## src/rtl/pll_acq_ctrl.sv

```systemverilog
// pll_acq_ctrl: NCO PLL sweep/track/lock sequencer with holdover on feedback loss.
// Define PLL_ACQ_LOSS_STATS_EN to add the saturating loss_cnt lock-loss counter.
module pll_acq_ctrl #(
    parameter logic [9:0]  FREQ_MIN_RAW = 10'd65,
    parameter logic [9:0]  FREQ_MAX_RAW = 10'd524,
    parameter logic [9:0]  FREQ_STEP    = 10'd4,
    parameter logic [15:0] DWELL_CYC    = 16'd20000,
    parameter logic [7:0]  LOCK_WIN     = 8'd3,
    parameter logic [7:0]  LOCK_COUNT   = 8'd32,
    parameter logic [7:0]  UNLOCK_COUNT = 8'd4,
    parameter logic [15:0] NOSIG_CYC    = 16'd2000
) (
    input  logic       clk_50,
    input  logic       rst_n,
    input  logic       fb_edge,
    input  logic       vco_edge,
    input  logic       restart,
    output logic [9:0] freq_set,
    output logic       freq_load,
    output logic       loop_en,
    output logic       locked,
`ifdef PLL_ACQ_LOSS_STATS_EN
    output logic [15:0] loss_cnt,
`endif
    output logic [2:0] state
);
    localparam logic [2:0] IDLE = 3'd0, SWEEP = 3'd1, TRACK = 3'd2, LOCKED = 3'd3, HOLD = 3'd4;

    logic [15:0] nosig, dwell, nosig_n;
    logic [7:0]  fcnt, vcnt, fcnt_n, vcnt_n, diff, win, gcnt, bcnt, gcnt_n, bcnt_n;
    logic [10:0] step_sum;
    logic [9:0]  freq_next;
    logic        sig_lost, match, win_open, win_fb, other, same, good, bad;

    always_comb begin
        nosig_n   = fb_edge ? 16'd0 : (nosig == NOSIG_CYC ? nosig : nosig + 16'd1);
        sig_lost  = nosig_n == NOSIG_CYC;
        fcnt_n    = fcnt + 8'(fb_edge && fcnt != 8'hFF);
        vcnt_n    = vcnt + 8'(vco_edge && vcnt != 8'hFF);
        diff      = fcnt_n >= vcnt_n ? fcnt_n - vcnt_n : vcnt_n - fcnt_n;
        match     = diff <= 8'd1 && fcnt_n >= 8'd2;
        // 11-bit sum so a step past the 10-bit range still wraps to the sweep start
        step_sum  = {1'b0, freq_set} + {1'b0, FREQ_STEP};
        freq_next = step_sum > {1'b0, FREQ_MAX_RAW} ? FREQ_MIN_RAW : step_sum[9:0];
        other     = win_fb ? vco_edge : fb_edge;
        same      = win_fb ? fb_edge : vco_edge;
        good      = win_open ? other && win <= LOCK_WIN : fb_edge && vco_edge;
        bad       = win_open && (other ? win > LOCK_WIN : same || win > LOCK_WIN);
        gcnt_n    = good ? gcnt + 8'(gcnt != 8'hFF) : (bad ? 8'd0 : gcnt);
        bcnt_n    = bad ? bcnt + 8'(bcnt != 8'hFF) : (good ? 8'd0 : bcnt);
    end

    always_ff @(posedge clk_50 or negedge rst_n) begin
        if (!rst_n) begin
            state     <= IDLE;
            freq_set  <= FREQ_MIN_RAW;
            freq_load <= 1'b0;
            loop_en   <= 1'b0;
            locked    <= 1'b0;
            nosig     <= '0;
            dwell     <= '0;
            fcnt      <= '0;
            vcnt      <= '0;
            win       <= '0;
            win_open  <= 1'b0;
            win_fb    <= 1'b0;
            gcnt      <= '0;
            bcnt      <= '0;
        end else begin
            freq_load <= 1'b0;
            nosig     <= nosig_n;
            if (restart) begin
                state    <= IDLE;
                loop_en  <= 1'b0;
                locked   <= 1'b0;
                nosig    <= '0;
                dwell    <= '0;
                fcnt     <= '0;
                vcnt     <= '0;
                win      <= '0;
                win_open <= 1'b0;
                gcnt     <= '0;
                bcnt     <= '0;
            end else begin
                case (state)
                    IDLE: if (fb_edge) begin
                        state     <= SWEEP;
                        freq_set  <= FREQ_MIN_RAW;
                        freq_load <= 1'b1;
                        dwell     <= '0;
                        fcnt      <= '0;
                        vcnt      <= '0;
                    end
                    SWEEP: begin
                        dwell <= dwell + 16'd1;
                        fcnt  <= fcnt_n;
                        vcnt  <= vcnt_n;
                        if (sig_lost || dwell == DWELL_CYC - 16'd1) begin
                            dwell <= '0;
                            fcnt  <= '0;
                            vcnt  <= '0;
                        end
                        if (sig_lost)
                            state <= IDLE;
                        else if (dwell == DWELL_CYC - 16'd1 && match) begin
                            state    <= TRACK;
                            loop_en  <= 1'b1;
                            win_open <= 1'b0;
                            gcnt     <= '0;
                            bcnt     <= '0;
                        end else if (dwell == DWELL_CYC - 16'd1) begin
                            freq_set  <= freq_next;
                            freq_load <= 1'b1;
                        end
                    end
                    TRACK, LOCKED: if (sig_lost) begin
                        state    <= HOLD;
                        loop_en  <= 1'b0;
                        locked   <= 1'b0;
                        win_open <= 1'b0;
                        gcnt     <= '0;
                        bcnt     <= '0;
                    end else begin
                        if (win_open) begin
                            if (other || (!same && win > LOCK_WIN))
                                win_open <= 1'b0;
                            else
                                win <= same ? 8'd1 : win + 8'd1;
                        end else if (fb_edge ^ vco_edge) begin
                            win_open <= 1'b1;
                            win_fb   <= fb_edge;
                            win      <= 8'd1;
                        end
                        if (state == TRACK) begin
                            gcnt <= gcnt_n;
                            bcnt <= '0;
                            if (gcnt_n == LOCK_COUNT) begin
                                state  <= LOCKED;
                                locked <= 1'b1;
                            end
                        end else begin
                            bcnt <= bcnt_n;
                            if (bcnt_n == UNLOCK_COUNT) begin
                                state  <= TRACK;
                                locked <= 1'b0;
                                gcnt   <= '0;
                                bcnt   <= '0;
                            end
                        end
                    end
                    HOLD: if (fb_edge) begin
                        state    <= TRACK;
                        loop_en  <= 1'b1;
                        win_open <= 1'b0;
                        gcnt     <= '0;
                        bcnt     <= '0;
                    end
                    default: state <= IDLE;
                endcase
            end
        end
    end

`ifdef PLL_ACQ_LOSS_STATS_EN
    logic loss;
    assign loss = !restart && state == LOCKED && (sig_lost || bcnt_n == UNLOCK_COUNT);

    always_ff @(posedge clk_50 or negedge rst_n) begin
        if (!rst_n)
            loss_cnt <= '0;
        else if (loss && loss_cnt != 16'hFFFF)
            loss_cnt <= loss_cnt + 16'd1;
    end
`endif
endmodule

```

## config.mk

```make
export PLATFORM = asap7
export DESIGN_NAME = pll_acq_ctrl
export DESIGN_NICKNAME = d
export VERILOG_FILES = /design/src/rtl/pll_acq_ctrl.sv
export SDC_FILE = /design/constraint.sdc
export NUM_CORES = 1
export LEC_CHECK = 0
export ABC_AREA = 1
export BUFFER_PORTS_ARGS = -buffer_cell BUFx3_ASAP7_75t_R
export CORE_ASPECT_RATIO = 0.75
export CORE_MARGIN = 1
export CORE_UTILIZATION = 63
export CORNER = BC
export CTS_CLUSTER_DIAMETER = 40
export DETAILED_ROUTE_END_ITERATION = 6
export GPL_TIMING_DRIVEN = 1
export HOLD_SLACK_MARGIN = 6.0
export PLACE_DENSITY = 0.92
export SLEW_MARGIN = 5
export SYNTH_ARGS = -nofsm -noshare
export SYNTH_HDL_FRONTEND = slang
export SYNTH_SLANG_ARGS = --single-unit
```

## constraint.sdc

```tcl
# times in ps, capacitances in fF
create_clock -name clk_50 -period 430 [get_ports clk_50]
set_input_delay 43 -clock clk_50 [delete_from_list [all_inputs] [get_ports clk_50]]
set_output_delay 43 -clock clk_50 [all_outputs]
set_load 5 [all_outputs]
```

---- Word-level counts from Yosys, hierarchy flattened ----
Index checks and enable logic that the tools add are counted.
operators by class
  add/sub/neg operators ................... 10
  magnitude comparators ................... 6
  equality and inequality tests ........... 28
  multiplexer cells ....................... 85
  bitwise logic cells ..................... 4
  reduce and logical (&&, ||, !) cells .... 29
operators with widths
  kind                                                                     count
  8-bit 2-to-1 mux                                                         27
  16-bit 2-to-1 mux                                                        6
  10-bit 2-to-1 mux                                                        5
  8-bit case mux with 3 select lines                                       2
  16-bit by 1-bit adder with 16-bit output (second input constant)         2
  8-bit by 1-bit adder with 8-bit output                                   4
  16-bit by 11-bit == test with 1-bit output (second input constant)       2
  8-bit != test (second input constant)                                    4
  16-bit case mux with 2 select lines                                      1
  8-bit case mux with 2 select lines                                       2
  1-bit 2-to-1 mux                                                         28
  3-bit 2-to-1 mux                                                         9
  10-bit case mux with 2 select lines                                      1
  5-bit AND reduction                                                      4
  3-bit != test (second input constant)                                    6
  16-bit by 15-bit == test with 1-bit output (second input constant)       1
  8-bit subtractor                                                         2
  3-bit case mux with 4 select lines                                       1
  10-bit by 3-bit adder with 11-bit output (second input constant)         1
  11-bit by 10-bit > comparator with 1-bit output (second input constant)  1
  2-bit != test (second input constant)                                    5
  5-bit != test (second input constant)                                    2
  8-bit by 1-bit adder with 8-bit output (second input constant)           1
  8-bit by 3-bit == test with 1-bit output (second input constant)         1
  27 further kinds                                                         44
storage, ports and cells
  register bits after elaboration ......... 90
  word-level logic and storage cells ...... 176

---- Logic depth before layout (Yosys ltp) ----
Gate-level depths: netlist of run 1.
  depth in word-level cells ............... 12
  depth in mapped cells ................... 23

---- Least setup slack after synthesis of run 1 ----
Ideal clock, no wire load.
  kind .................................... flip-flop to flip-flop
  from .................................... register vcnt[2]
  to ...................................... register loop_en
  setup time .............................. 6.3 ps
  arrival ................................. 407.2 ps
  data required time ...................... 423.7 ps
  setup slack ............................. 16.6 ps
  stages on the path, launching flop included .. 21
  buffers on the path ..................... 0
  path through ............................ DFFASRHQNx1 > NOR2x1 > NAND2x1 > OAI21x1 > NOR3x1 > XOR2x2 > NAND2x2 > NAND2x1 > NOR2x1 > AOI21x1 > OAI21x1 > NAND2x1 > INVx1 > NOR2x1 > NOR2x1 > NAND2x1 > NOR2x1 > AOI21x1 > NOR2x2 > NAND2x1 > OAI21x1
on the way
  word-level cells in the longest chain between the ends .. 10
ends and longest elaborated chain
  item                                                         line  RTL
  start, declared                                              30    logic [7:0] fcnt, vcnt, fcnt_n, vcnt_n, diff, win, gcnt, bcnt, gcnt_n, bcnt_n;
  start signal, assigned                                       97    vcnt <= vcnt_n;
  8-bit != test                                                39    vcnt_n = vcnt + 8'(vco_edge && vcnt != 8'hFF);
  1-bit logical AND                                            39
  8-bit by 1-bit adder with 8-bit output *                     39
  8-bit subtractor or 8-bit >= comparator (tied branches)      40    diff = fcnt_n >= vcnt_n ? fcnt_n - vcnt_n : vcnt_n - fcnt_n;
  8-bit 2-to-1 mux *                                           40
  8-bit by 1-bit less-or-equal comparator with 1-bit output *  41    match = diff <= 8'd1 && fcnt_n >= 8'd2;
  1-bit logical AND *                                          41
  1-bit logical AND *                                          105   else if (dwell == DWELL_CYC - 16'd1 && match) begin
  3-bit != test (no line) *                                    -
  5-bit AND reduction (no line) *                              -
  end signal, assigned                                         58    loop_en <= 1'b0;
  end signal, assigned                                         107   loop_en <= 1'b1;
  end signal, assigned                                         118   loop_en <= 1'b0;
  end, declared                                                20    output logic loop_en,
Every way passes the cells marked *; elsewhere a longest branch is shown, timed or not.
A chain may end at the register's enable or synchronous reset.

---- Final worst setup path of run 1 ----
  from .................................... register fcnt[2]
  to ...................................... register gcnt[7]
on the way
  word-level cells in the longest chain between the ends .. 10
ends and longest elaborated chain
  item                                                       line  RTL
  start, declared                                            30
  start signal, assigned                                     96    fcnt <= fcnt_n;
  8-bit != test                                              38    fcnt_n = fcnt + 8'(fb_edge && fcnt != 8'hFF);
  1-bit logical AND                                          38
  8-bit by 1-bit adder with 8-bit output *                   38
  8-bit subtractor or 8-bit >= comparator (tied branches)    40
  8-bit 2-to-1 mux                                           40
  8-bit by 1-bit less-or-equal comparator with 1-bit output  41
  1-bit logical AND *                                        41
  1-bit logical AND *                                        105
  3-bit != test (no line) *                                  -
  5-bit AND reduction (no line) *                            -
  end signal, assigned                                       135   gcnt <= gcnt_n;
  end, declared                                              30
Marked as above.

==> results of run 1 <==
worst max-delay path by stage:
| stage | to | slack (ps) |
|---|---|---|
| 2_1_floorplan | loop_en | 17 |
| 3_3_place_gp | loop_en | 0.2 |
| 3_5_place_dp | loop_en | -7 |
| 4_1_cts | freq_set[4] | 0.3 |
| 5_1_grt | gcnt[7] | -9 |
| 6_report | gcnt[7] | 4 |
repair_timing:
action                     4_1_cts  5_1_grt
gates cloned                     0        1
hold buffers                     0        1
resized for setup                1       12
setup buffers                   10       30
setup endpoints to repair       26       30
pin swaps                        3       20
hold endpoints to repair         0        5
Yosys cell counts, types with 10 or more instances:
master	instances
XOR2x2	36
INVx1	139
DFFASRHQNx1	89
NAND2x1	111
AO32x1	22
AO21x1	35
BUFx2	17
OAI21x1	67
AND3x1	37
NAND3x1	18
AND2x2	37
AOI21x1	51
NOR2x1	107
OAI22x1	10
OR4x1	13
OA21x2	20
metrics by stage:
step | total power [mW] | cell area, um^2
detailed placement | 0.771 | 114
global placement | 0.766 | 114
global route | 1.04 | 122
finish | 1.01 | 122
CTS | 0.980 | 118
floorplan | 0.694 | 110
layout make-up:
cell class,count,area (um^2),area share [%]
multi-input cells,606,65.0,53.5
flip-flops and latches,89,33.7,27.8
repair buffers,87,8.09,6.66
inverters,142,6.25,5.15
tie cells,90,3.94,3.24
well taps,82,2.39,1.97
clock buffers,11,1.22,1.01
clock inverters,5,0.948,0.780
logic make-up (layout without fill, tap and decap cells):
family,count (synthesis),after routing,synth area share [%]
compound gates,213,213,22.7
xor+xnor,36,36,5.44
buf+inv,163,245,7.53
flops,89,89,31.8
other cells,2,90,0.0825
simple gates,356,357,32.4
registers in the layout (all words and copies together) (netlist names), 3 cells and up:
name	flops
bcnt	8
dwell	16
fcnt	8
freq_set	9
gcnt	8
nosig	16
state	3
vcnt	8
win	8
critical path: stages (launching register included):
cell and delay, ps:
DFFASRHQNx1 48, NOR2x1 18, NAND2x1 13, OAI21x1 18, NOR2x1 23, XOR2x2 33
INVx1 11, XOR2x2 24, BUFx3 16, NAND2x1 11, OAI21x1 15, BUFx3 20
NAND2x2 16, NAND3x1 12, AOI21x1 12, NOR2x1 11, NAND2x1 11, NOR2x1 14
AOI21x1 27, NOR3x2 31, OAI21x1 14
metal layers:
layer	share of wire, %	routed length (um)	vias to the layer above	global-route usage, %
M7	0	0	-	0
M6	0	0	0	0
M5	1.2	26	0	1.36
M4	12	254	40	2.45
M3	51	1070	541	21.4
M2	35	736	4321	28.2
M1	-	-	3057	-
report_power, final:
part	internal (mW)	switching [mW]	leakage [nW]
registers	0.215	0.0239	9.01
logic	0.208	0.363	58.2
clock network	0.0791	0.122	1.38
total	0.501	0.509	68.6
==> impl_metrics.json, run 1 <==
{
  "gp_congestion": 0.603,
  "clkSinkCount": 89,
  "clk_pin_slew_ps": 24,
  "synth_area_leaders": "DFFASRHQNx1 32%, NAND2x1 9.2%, NOR2x1 8.8%",
  "first_global_vias": 7037,
  "p_per_area_nw_per_um2": 8310,
  "drt-vias-per-instance": 7.16,
  "status": "completed",
  "die_y_um": 13.2,
  "crit_start": "fcnt[2]",
  "synth.distinct_cells": 34,
  "preCtsSetupSlack_ps": -6.81,
  "ios": 21,
  "post-dp-hpwl_mm": 1.52,
  "holdPathEnd": "nosig[14]",
  "holdPathStages": 2,
  "coreArea_um2": 165,
  "ys.flop_type": "DFFASRHQNx1",
  "grt.total_usage_pct": 10.9,
  "gr-total-overflow": 0,
  "drv_cap": 0,
  "regToRegSetupSlack_ps": 4,
  "synthCells": 859,
  "setup_violations": 0,
  "hold_start": "restart",
  "firstDrtPassIters": 4,
  "dp.cells": 1053,
  "fin_cells": 1112,
  "slew_headroom_pct": 56.9,
  "diodes": 0,
  "fp.dieW_um": 17.0,
  "r2r-start": "fcnt[2]",
  "finalClockSkew_ps": 4.75,
  "die_area_um2": 225,
  "post-route-util_pct": 73.7,
  "cts_tree": "built",
  "worst_pin_slew_ps": 138,
  "yosysTopAreaCell": "DFFASRHQNx1",
  "initial_core_util_pct": 64.3,
  "clk_path_buf_depth": 2,
  "period_share_pct": 99.1,
  "crit_required_ps": 466,
  "cp-start-kind": "flip-flop",
  "syn_area_per_cell_um2": 0.123,
  "final_cell_mix": "139 x INVx1, 106 x NAND2x1, 104 x NOR2x1",
  "fillers": 757,
  "p_leak_nw": 68.6,
  "drc_errors": 0,
  "drt_iter0_drc": 216,
  "numCtsBuffers": 9,
  "wire_per_inst_um": 1.87,
  "reg2reg_depth": 20,
  "final_antenna_net_count": 0,
  "ir_worst_vdd_mv": 3.21,
  "ys_async_sr_fraction_pct": 100,
  "final_nets": 1030,
  "setup_slack_ps": 3.89,
  "max_freq_mhz": 2350,
  "area_growth_syn_to_layout_pct": 14.6,
  "seq_area_frac_synth_pct": 31.8,
  "routed-via-count": 7959,
  "hold_class": "input port to flip-flop",
  "slew_violations": 0,
  "mostFrequentLayoutCell": "INVx1",
  "cp-end-kind": "flip-flop",
  "rows": 41,
  "grt_pass1_wl_mm": 3.30,
  "yosys_warnings": 1,
  "synth_top_area_share_pct": 31.8,
  "period_needed_ps": 426,
  "critPathKind": "flip-flop to flip-flop",
  "ctsRootBufferMaster": "BUFx4",
  "h-tree-depth": 3,
  "drt_wl_total_mm": 2.08,
  "ys_seq_elements": 89,
  "cp_max_fo": 8,
  "grt_max_degree": 90,
  "finalHoldViolations": 0,
  "arrival_ps": 462,
  "finalSetupTns_ps": 0,
  "synthesis.area_um2": 106,
  "r2r-end": "gcnt[7]",
  "drive_gt1_share_pct": 21.6,
  "whs_ps": 10.3,
  "portBuffers": 19,
  "insertion_delay_ps": 51
}
No activity file was read; power rests on OpenSTA's default activity.
==> run 2: changes to the inputs <==
--- a/config.mk
+++ b/config.mk
@@ -5,7 +5,6 @@
 export SDC_FILE = /design/constraint.sdc
 export NUM_CORES = 1
 export LEC_CHECK = 0
-export ABC_AREA = 1
 export BUFFER_PORTS_ARGS = -buffer_cell BUFx3_ASAP7_75t_R
 export CORE_ASPECT_RATIO = 0.75
 export CORE_MARGIN = 1
==> run 2 against run 1 <==
Sequential power up 23%. Die area down 6.2%. Via count down 3.5%. Synthesized area down 7.1%. Highest routed layer unchanged. Sequential cell count unchanged. Fmax up 1.5%. Critical path depth down 7. Clock power down 7%. Hold slack worse by 4.2 ps. Total power down 4.3%. Wire length down 5.2%.
==> impl_metrics.json, run 2 <==
{
  "synth_most_common_cell": "DFFASRHQNx1",
  "die_area_um2": 211,
  "rsz0062_at_grt": "false",
  "ios": 21,
  "slew_violations": 0,
  "drt_iter0_drc": 283,
  "drt_wl_total_mm": 1.98,
  "period_share_pct": 97.7,
  "synthCells": 741,
  "cp_cell_sequence": "OR4x1 > OR3x2 > AO21x1 > XNOR2x1 > OR4x1 > AO31x2 > AO21x1 > AO21x1 > XNOR2x1 > OR5x2 > BUFx3 > AO221x1 > OAI21x1",
  "clkSinkCount": 89,
  "preCtsSetupSlack_ps": 17.4,
  "p_per_area_nw_per_um2": 8970,
  "critPathKind": "flip-flop to flip-flop",
  "h-tree-depth": 3,
  "p_leak_nw": 58.6,
  "arrival_ps": 455,
  "finalSetupTns_ps": 0,
  "finalClockSkew_ps": 4.63,
  "period_needed_ps": 420,
  "cp_max_fo": 13,
  "reg_top3": "dwell x16, nosig x16, freq_set x9",
  "yosys_warnings": 1,
  "numCtsBuffers": 9,
  "synthesis.area_um2": 98.5,
  "drt-vias-per-instance": 8.21,
  "yosysTopAreaCell": "DFFASRHQNx1",
  "initial_core_util_pct": 65.1,
  "coreArea_um2": 151,
  "cts_tree": "built",
  "ctsRootBufferMaster": "BUFx4",
  "clk_path_buf_depth": 2,
  "syn_area_per_cell_um2": 0.133,
  "post-route-util_pct": 71.2,
  "rows": 39,
  "diodes": 0,
  "fp.dieW_um": 16.4,
  "slew_headroom_pct": 46.5,
  "grt.total_usage_pct": 11.6,
  "fillers": 693,
  "final_nets": 857,
  "cp-start-kind": "flip-flop",
  "drc_errors": 0,
  "portBuffers": 19,
  "grt_max_degree": 59,
  "ys_seq_elements": 89,
  "max_freq_mhz": 2380,
  "gr-total-overflow": 0,
  "r2r-start": "vcnt[7]",
  "synth_top_area_share_pct": 34.3,
  "status": "completed",
  "hold_class": "input port to asynchronous set/reset pin",
  "finalPower_mw": 0.966,
  "cp-end-kind": "flip-flop",
  "ys_async_sr_fraction_pct": 100,
  "finalHoldViolations": 0,
  "clk_pin_slew_ps": 20,
  "crit_required_ps": 465,
  "synth_common_cells": "89 x DFFASRHQNx1, 68 x INVx1, 65 x AO21x1",
  "crit_top_cell": "AO21x1",
  "slowest_delay_ps": 52,
  "post-dp-hpwl_mm": 1.49,
  "synth.distinct_cells": 43,
  "final_antenna_net_count": 0,
  "reg2reg_depth": 13,
  "ys.flop_type": "DFFASRHQNx1",
  "crit_start": "vcnt[7]",
  "worst_pin_slew_ps": 171,
  "drv_cap": 0,
  "slowest_stage": "DFFASRHQNx1",
  "wire_per_inst_um": 2.11,
  "final_cell_mix": "89 x DFFASRHQNx1, 89 x TIEHIx1, 68 x INVx1",
  "synth_area_leaders": "DFFASRHQNx1 34%, AO21x1 5.8%, OAI21x1 4.9%",
  "first_global_vias": 6901,
  "area_growth_syn_to_layout_pct": 9.39,
  "setup_slack_ps": 10.1,
  "gp_congestion": 0.638,
  "drive_gt1_share_pct": 26.3,
  "firstDrtPassIters": 4,
  "routed-via-count": 7679,
  "ir_worst_vdd_mv": 4.22,
  "grt_pass1_wl_mm": 3.26,
  "die_y_um": 12.8,
  "insertion_delay_ps": 50,
  "setup_violations": 0,
  "seq_area_frac_synth_pct": 34.3
}
-- run 2: path summary, 6_finish.rpt --
path	to	slack (ps)
worst max-delay path	freq_set[8]	10
worst min-delay path	nosig[4]	6
worst max register to register	freq_set[8]	10
worst min register to register	win[5]	41
max in group asynchronous	freq_set[0]	339
min in group clk_50	loop_en	10
-- run 2: cells by family (layout without fill, tap and decap cells) --
kind of cell	count (synthesis)	count (layout)	synth area share, %
and+or+nand+nor	280	280	26.7
xor gates and xnor gates	17	17	2.80
adders and majority gates	10	10	1.33
DFF	89	89	34.3
other	2	90	0.0888
AOI/OAI and AO/OA	241	241	29.0
buffers and inverters	102	130	5.82
-- run 2: final cells by class --
type | instances | area [um^2] | share of cell area [%]
Clock buffer | 11 | 1.17 | 1.08
Clock inverter | 5 | 0.671 | 0.623
Inverter | 68 | 2.97 | 2.76
Multi-Input combinational cell | 548 | 58.9 | 54.7
Sequential cell | 89 | 33.7 | 31.3
Tap cell | 78 | 2.27 | 2.11
Tie cell | 90 | 3.94 | 3.65
Timing Repair Buffer | 46 | 4.02 | 3.74
-- run 2: through the flow --
stage	hold slack [ps]	area, um^2	std cells
3_5_place_dp	39.5	106	919
4_1_cts	8.08	108	935
3_3_place_gp	39.4	106	919
6_report	6.16	108	935
2_1_floorplan	17.2	102	829
5_1_grt	6.57	108	935
-- run 2: report_power, final --
part	switching, mW	total, mW	leakage [nW]	internal [mW]
clock network	0.114	0.186	1.24	0.0720
logic	0.267	0.487	48.3	0.220
registers	0.0571	0.293	9.07	0.236
total	0.439	0.966	58.6	0.528
-- run 2: repair_timing --
| action | CTS | global route |
|---|---|---|
| setup buffers | 0 | 0 |
| gates resized for setup | 0 | 1 |
| hold buffers | 0 | 0 |
| setup endpoints to repair | 0 | 1 |
-- run 2: layer usage --
metal | part of all wire (%) | up-vias | wire length (um) | GRT usage [%]
M1 | - | 2816 | - | -
M6 | 0 | 0 | 0 | 0
M4 | 14 | 25 | 271 | 1.89
M2 | 33 | 4180 | 658 | 28.6
M5 | 1.0 | 0 | 20 | 1.44
M3 | 52 | 658 | 1030 | 24.3
M7 | 0 | - | 0 | 0
-- run 2: worst max-delay path, delay by kind of cell, from the launching register on --
kind                   cells  cell delay (ps)
AO/OA/AOI/OAI              6              129
flip-flops                 1               52
buffers and inverters      1               26
XOR/XNOR                   2               42
AND/OR/NAND/NOR            4              152
==> run 3: changes to the inputs <==
--- a/config.mk
+++ b/config.mk
@@ -8,13 +8,14 @@
 export BUFFER_PORTS_ARGS = -buffer_cell BUFx3_ASAP7_75t_R
 export CORE_ASPECT_RATIO = 0.75
 export CORE_MARGIN = 1
-export CORE_UTILIZATION = 63
+export CORE_UTILIZATION = 45
 export CORNER = BC
 export CTS_CLUSTER_DIAMETER = 40
+export CTS_CLUSTER_SIZE = 28
 export DETAILED_ROUTE_END_ITERATION = 6
 export GPL_TIMING_DRIVEN = 1
 export HOLD_SLACK_MARGIN = 6.0
-export PLACE_DENSITY = 0.92
+export PLACE_DENSITY = 0.72
 export SLEW_MARGIN = 5
 export SYNTH_ARGS = -nofsm -noshare
 export SYNTH_HDL_FRONTEND = slang
==> run 3 against run 2 <==
Combinational power down 2%. Clock-buffer cell count unchanged. Fmax grew 0.63%. Global-route usage down 2.9 points. Sequential power hardly changed. Non-clock buffer count did not move. Final cell count up 1.7%. Clock power about the same. Total power down 0.67%. Critical path type unchanged.
==> impl_metrics.json, run 3 (synthesized netlist as in run 2, its figures left out) <==
{
  "preCtsSetupSlack_ps": 14.7,
  "post-route-util_pct": 50.1,
  "routed-via-count": 7487,
  "firstDrtPassIters": 4,
  "drc_errors": 0,
  "drt_wl_total_mm": 1.98,
  "finalPower_mw": 0.960,
  "grt_pass1_wl_mm": 3.14,
  "setup_slack_ps": 12.7,
  "rows": 47,
  "h-tree-depth": 3,
  "finalClockSkew_ps": 4.22,
  "grt.total_usage_pct": 8.61,
  "gr-total-overflow": 0,
  "status": "completed",
  "period_share_pct": 97.0,
  "finalSetupTns_ps": 0,
  "coreArea_um2": 216,
  "diodes": 0,
  "hold_class": "input port to asynchronous set/reset pin",
  "first_global_vias": 6282,
  "drt-vias-per-instance": 7.87,
  "ir_worst_vdd_mv": 2.29,
  "gp_congestion": 0.608,
  "ios": 21,
  "die_area_um2": 283,
  "max_freq_mhz": 2400,
  "numCtsBuffers": 9,
  "portBuffers": 19,
  "grt_max_degree": 65,
  "arrival_ps": 455,
  "wire_per_inst_um": 2.08,
  "drt_iter0_drc": 229,
  "ctsRootBufferMaster": "BUFx4",
  "reg_top3": "dwell x16, nosig x16, freq_set x9",
  "final_antenna_net_count": 0,
  "area_growth_syn_to_layout_pct": 9.86,
  "final_cell_mix": "89 x DFFASRHQNx1, 89 x TIEHIx1, 68 x INVx1",
  "insertion_delay_ps": 50,
  "design_area_um2": 108,
  "setup_violations": 0,
  "slew_headroom_pct": 47.2,
  "drive_gt1_share_pct": 26.3,
  "cts_resized": 0,
  "cp-start-kind": "flip-flop",
  "finalHoldViolations": 0,
  "die_y_um": 14.8,
  "cp-end-kind": "flip-flop",
  "p_leak_nw": 58.6,
  "fp.dieW_um": 19.1,
  "drv_cap": 0,
  "period_needed_ps": 417,
  "crit_required_ps": 467,
  "worst_pin_slew_ps": 169,
  "clk_path_buf_depth": 2,
  "initial_core_util_pct": 45.6,
  "cp_max_fo": 16,
  "cts_tree": "built",
  "slew_violations": 0,
  "post_dp_cell_area_um2": 106,
  "hold_buffers": 0,
  "rsz0062_at_grt": "false",
  "postCtsSetupBuffers": 0,
  "critPathKind": "flip-flop to flip-flop",
  "final_nets": 857,
  "p_per_area_nw_per_um2": 8870,
  "clk_pin_slew_ps": 22,
  "clkSinkCount": 89,
  "post-dp-hpwl_mm": 1.48
}
[run 3: cell types whose count changed in the layout (fill, tap and decap cells not counted)]
| cell | change |
|---|---|
| INVx4 | +2 |
| AO21x1 | -1 |
| AO21x2 | +1 |
| INVx3 | -1 |
| INVx5 | -1 |
| OR5x1 | +1 |
| OR5x2 | -1 |
[run 3: area by class of cell]
class / instances / area, um^2
clock buffer: 11 / 1.17
sequential: 89 / 33.7
inverter: 68 / 2.97
tie: 90 / 3.94
timing repair buffer: 46 / 4.02
tap: 94 / 2.74
multi-input combinational: 548 / 58.9
fill: 1134 / 108
clock inverter: 5 / 0.671
[run 3: per-layer routing]
layer  vias to the layer above  share of wire, %  routed length, um  track usage [%]
M3                         489                46                901             15.6
M6                           0                 0                  0                0
M5                           0               1.2                 23             1.21
M2                        4149                42                828             23.0
M7                           -                 0                  0                0
M4                          32                11                221             2.24
M1                        2817                 -                  -                -
[run 3: path summary, 6_finish.rpt]
check,endpoint,startpoint,slack (ps),depth (start not counted)
max,state[2],vcnt[5],13,13
min,nosig[14],rst_n,7,1
max in group asynchronous,vcnt[5],rst_n,318,2
min reg2reg,win[4],win[4],41,1
max reg2reg,state[2],vcnt[5],13,13
min in group clk_50,loop_en,restart,8,2
[run 3: metrics by stage]
| stage | hold WS, ps | cells |
|---|---|---|
| after detailed placement | 39.3 | 935 |
| after CTS | 6.50 | 951 |
| after global placement | 40.1 | 935 |
| after floorplan | 17.2 | 829 |
| final | 7.21 | 951 |
| after global routing | 6.76 | 951 |
[run 3: where the power goes]
group          internal [mW]  total, mW  leakage, nW  switching (mW)
Combinational          0.216      0.479         48.3           0.263
Sequential             0.236      0.292         9.07          0.0558
Clock                 0.0716      0.189         1.24           0.117
[run 3: worst max-delay path: stages, from the launching register on]
cell and delay, ps:
DFFASRHQNx1 46, OR4x1 38, OR5x1 45, AND3x2 22
MAJx2 25, OR4x1 32, OA211x2 34, OR3x1 21
AO32x1 26, NAND3x1 14, OR5x1 26, BUFx3 27
AO21x1 21, OA31x2 22
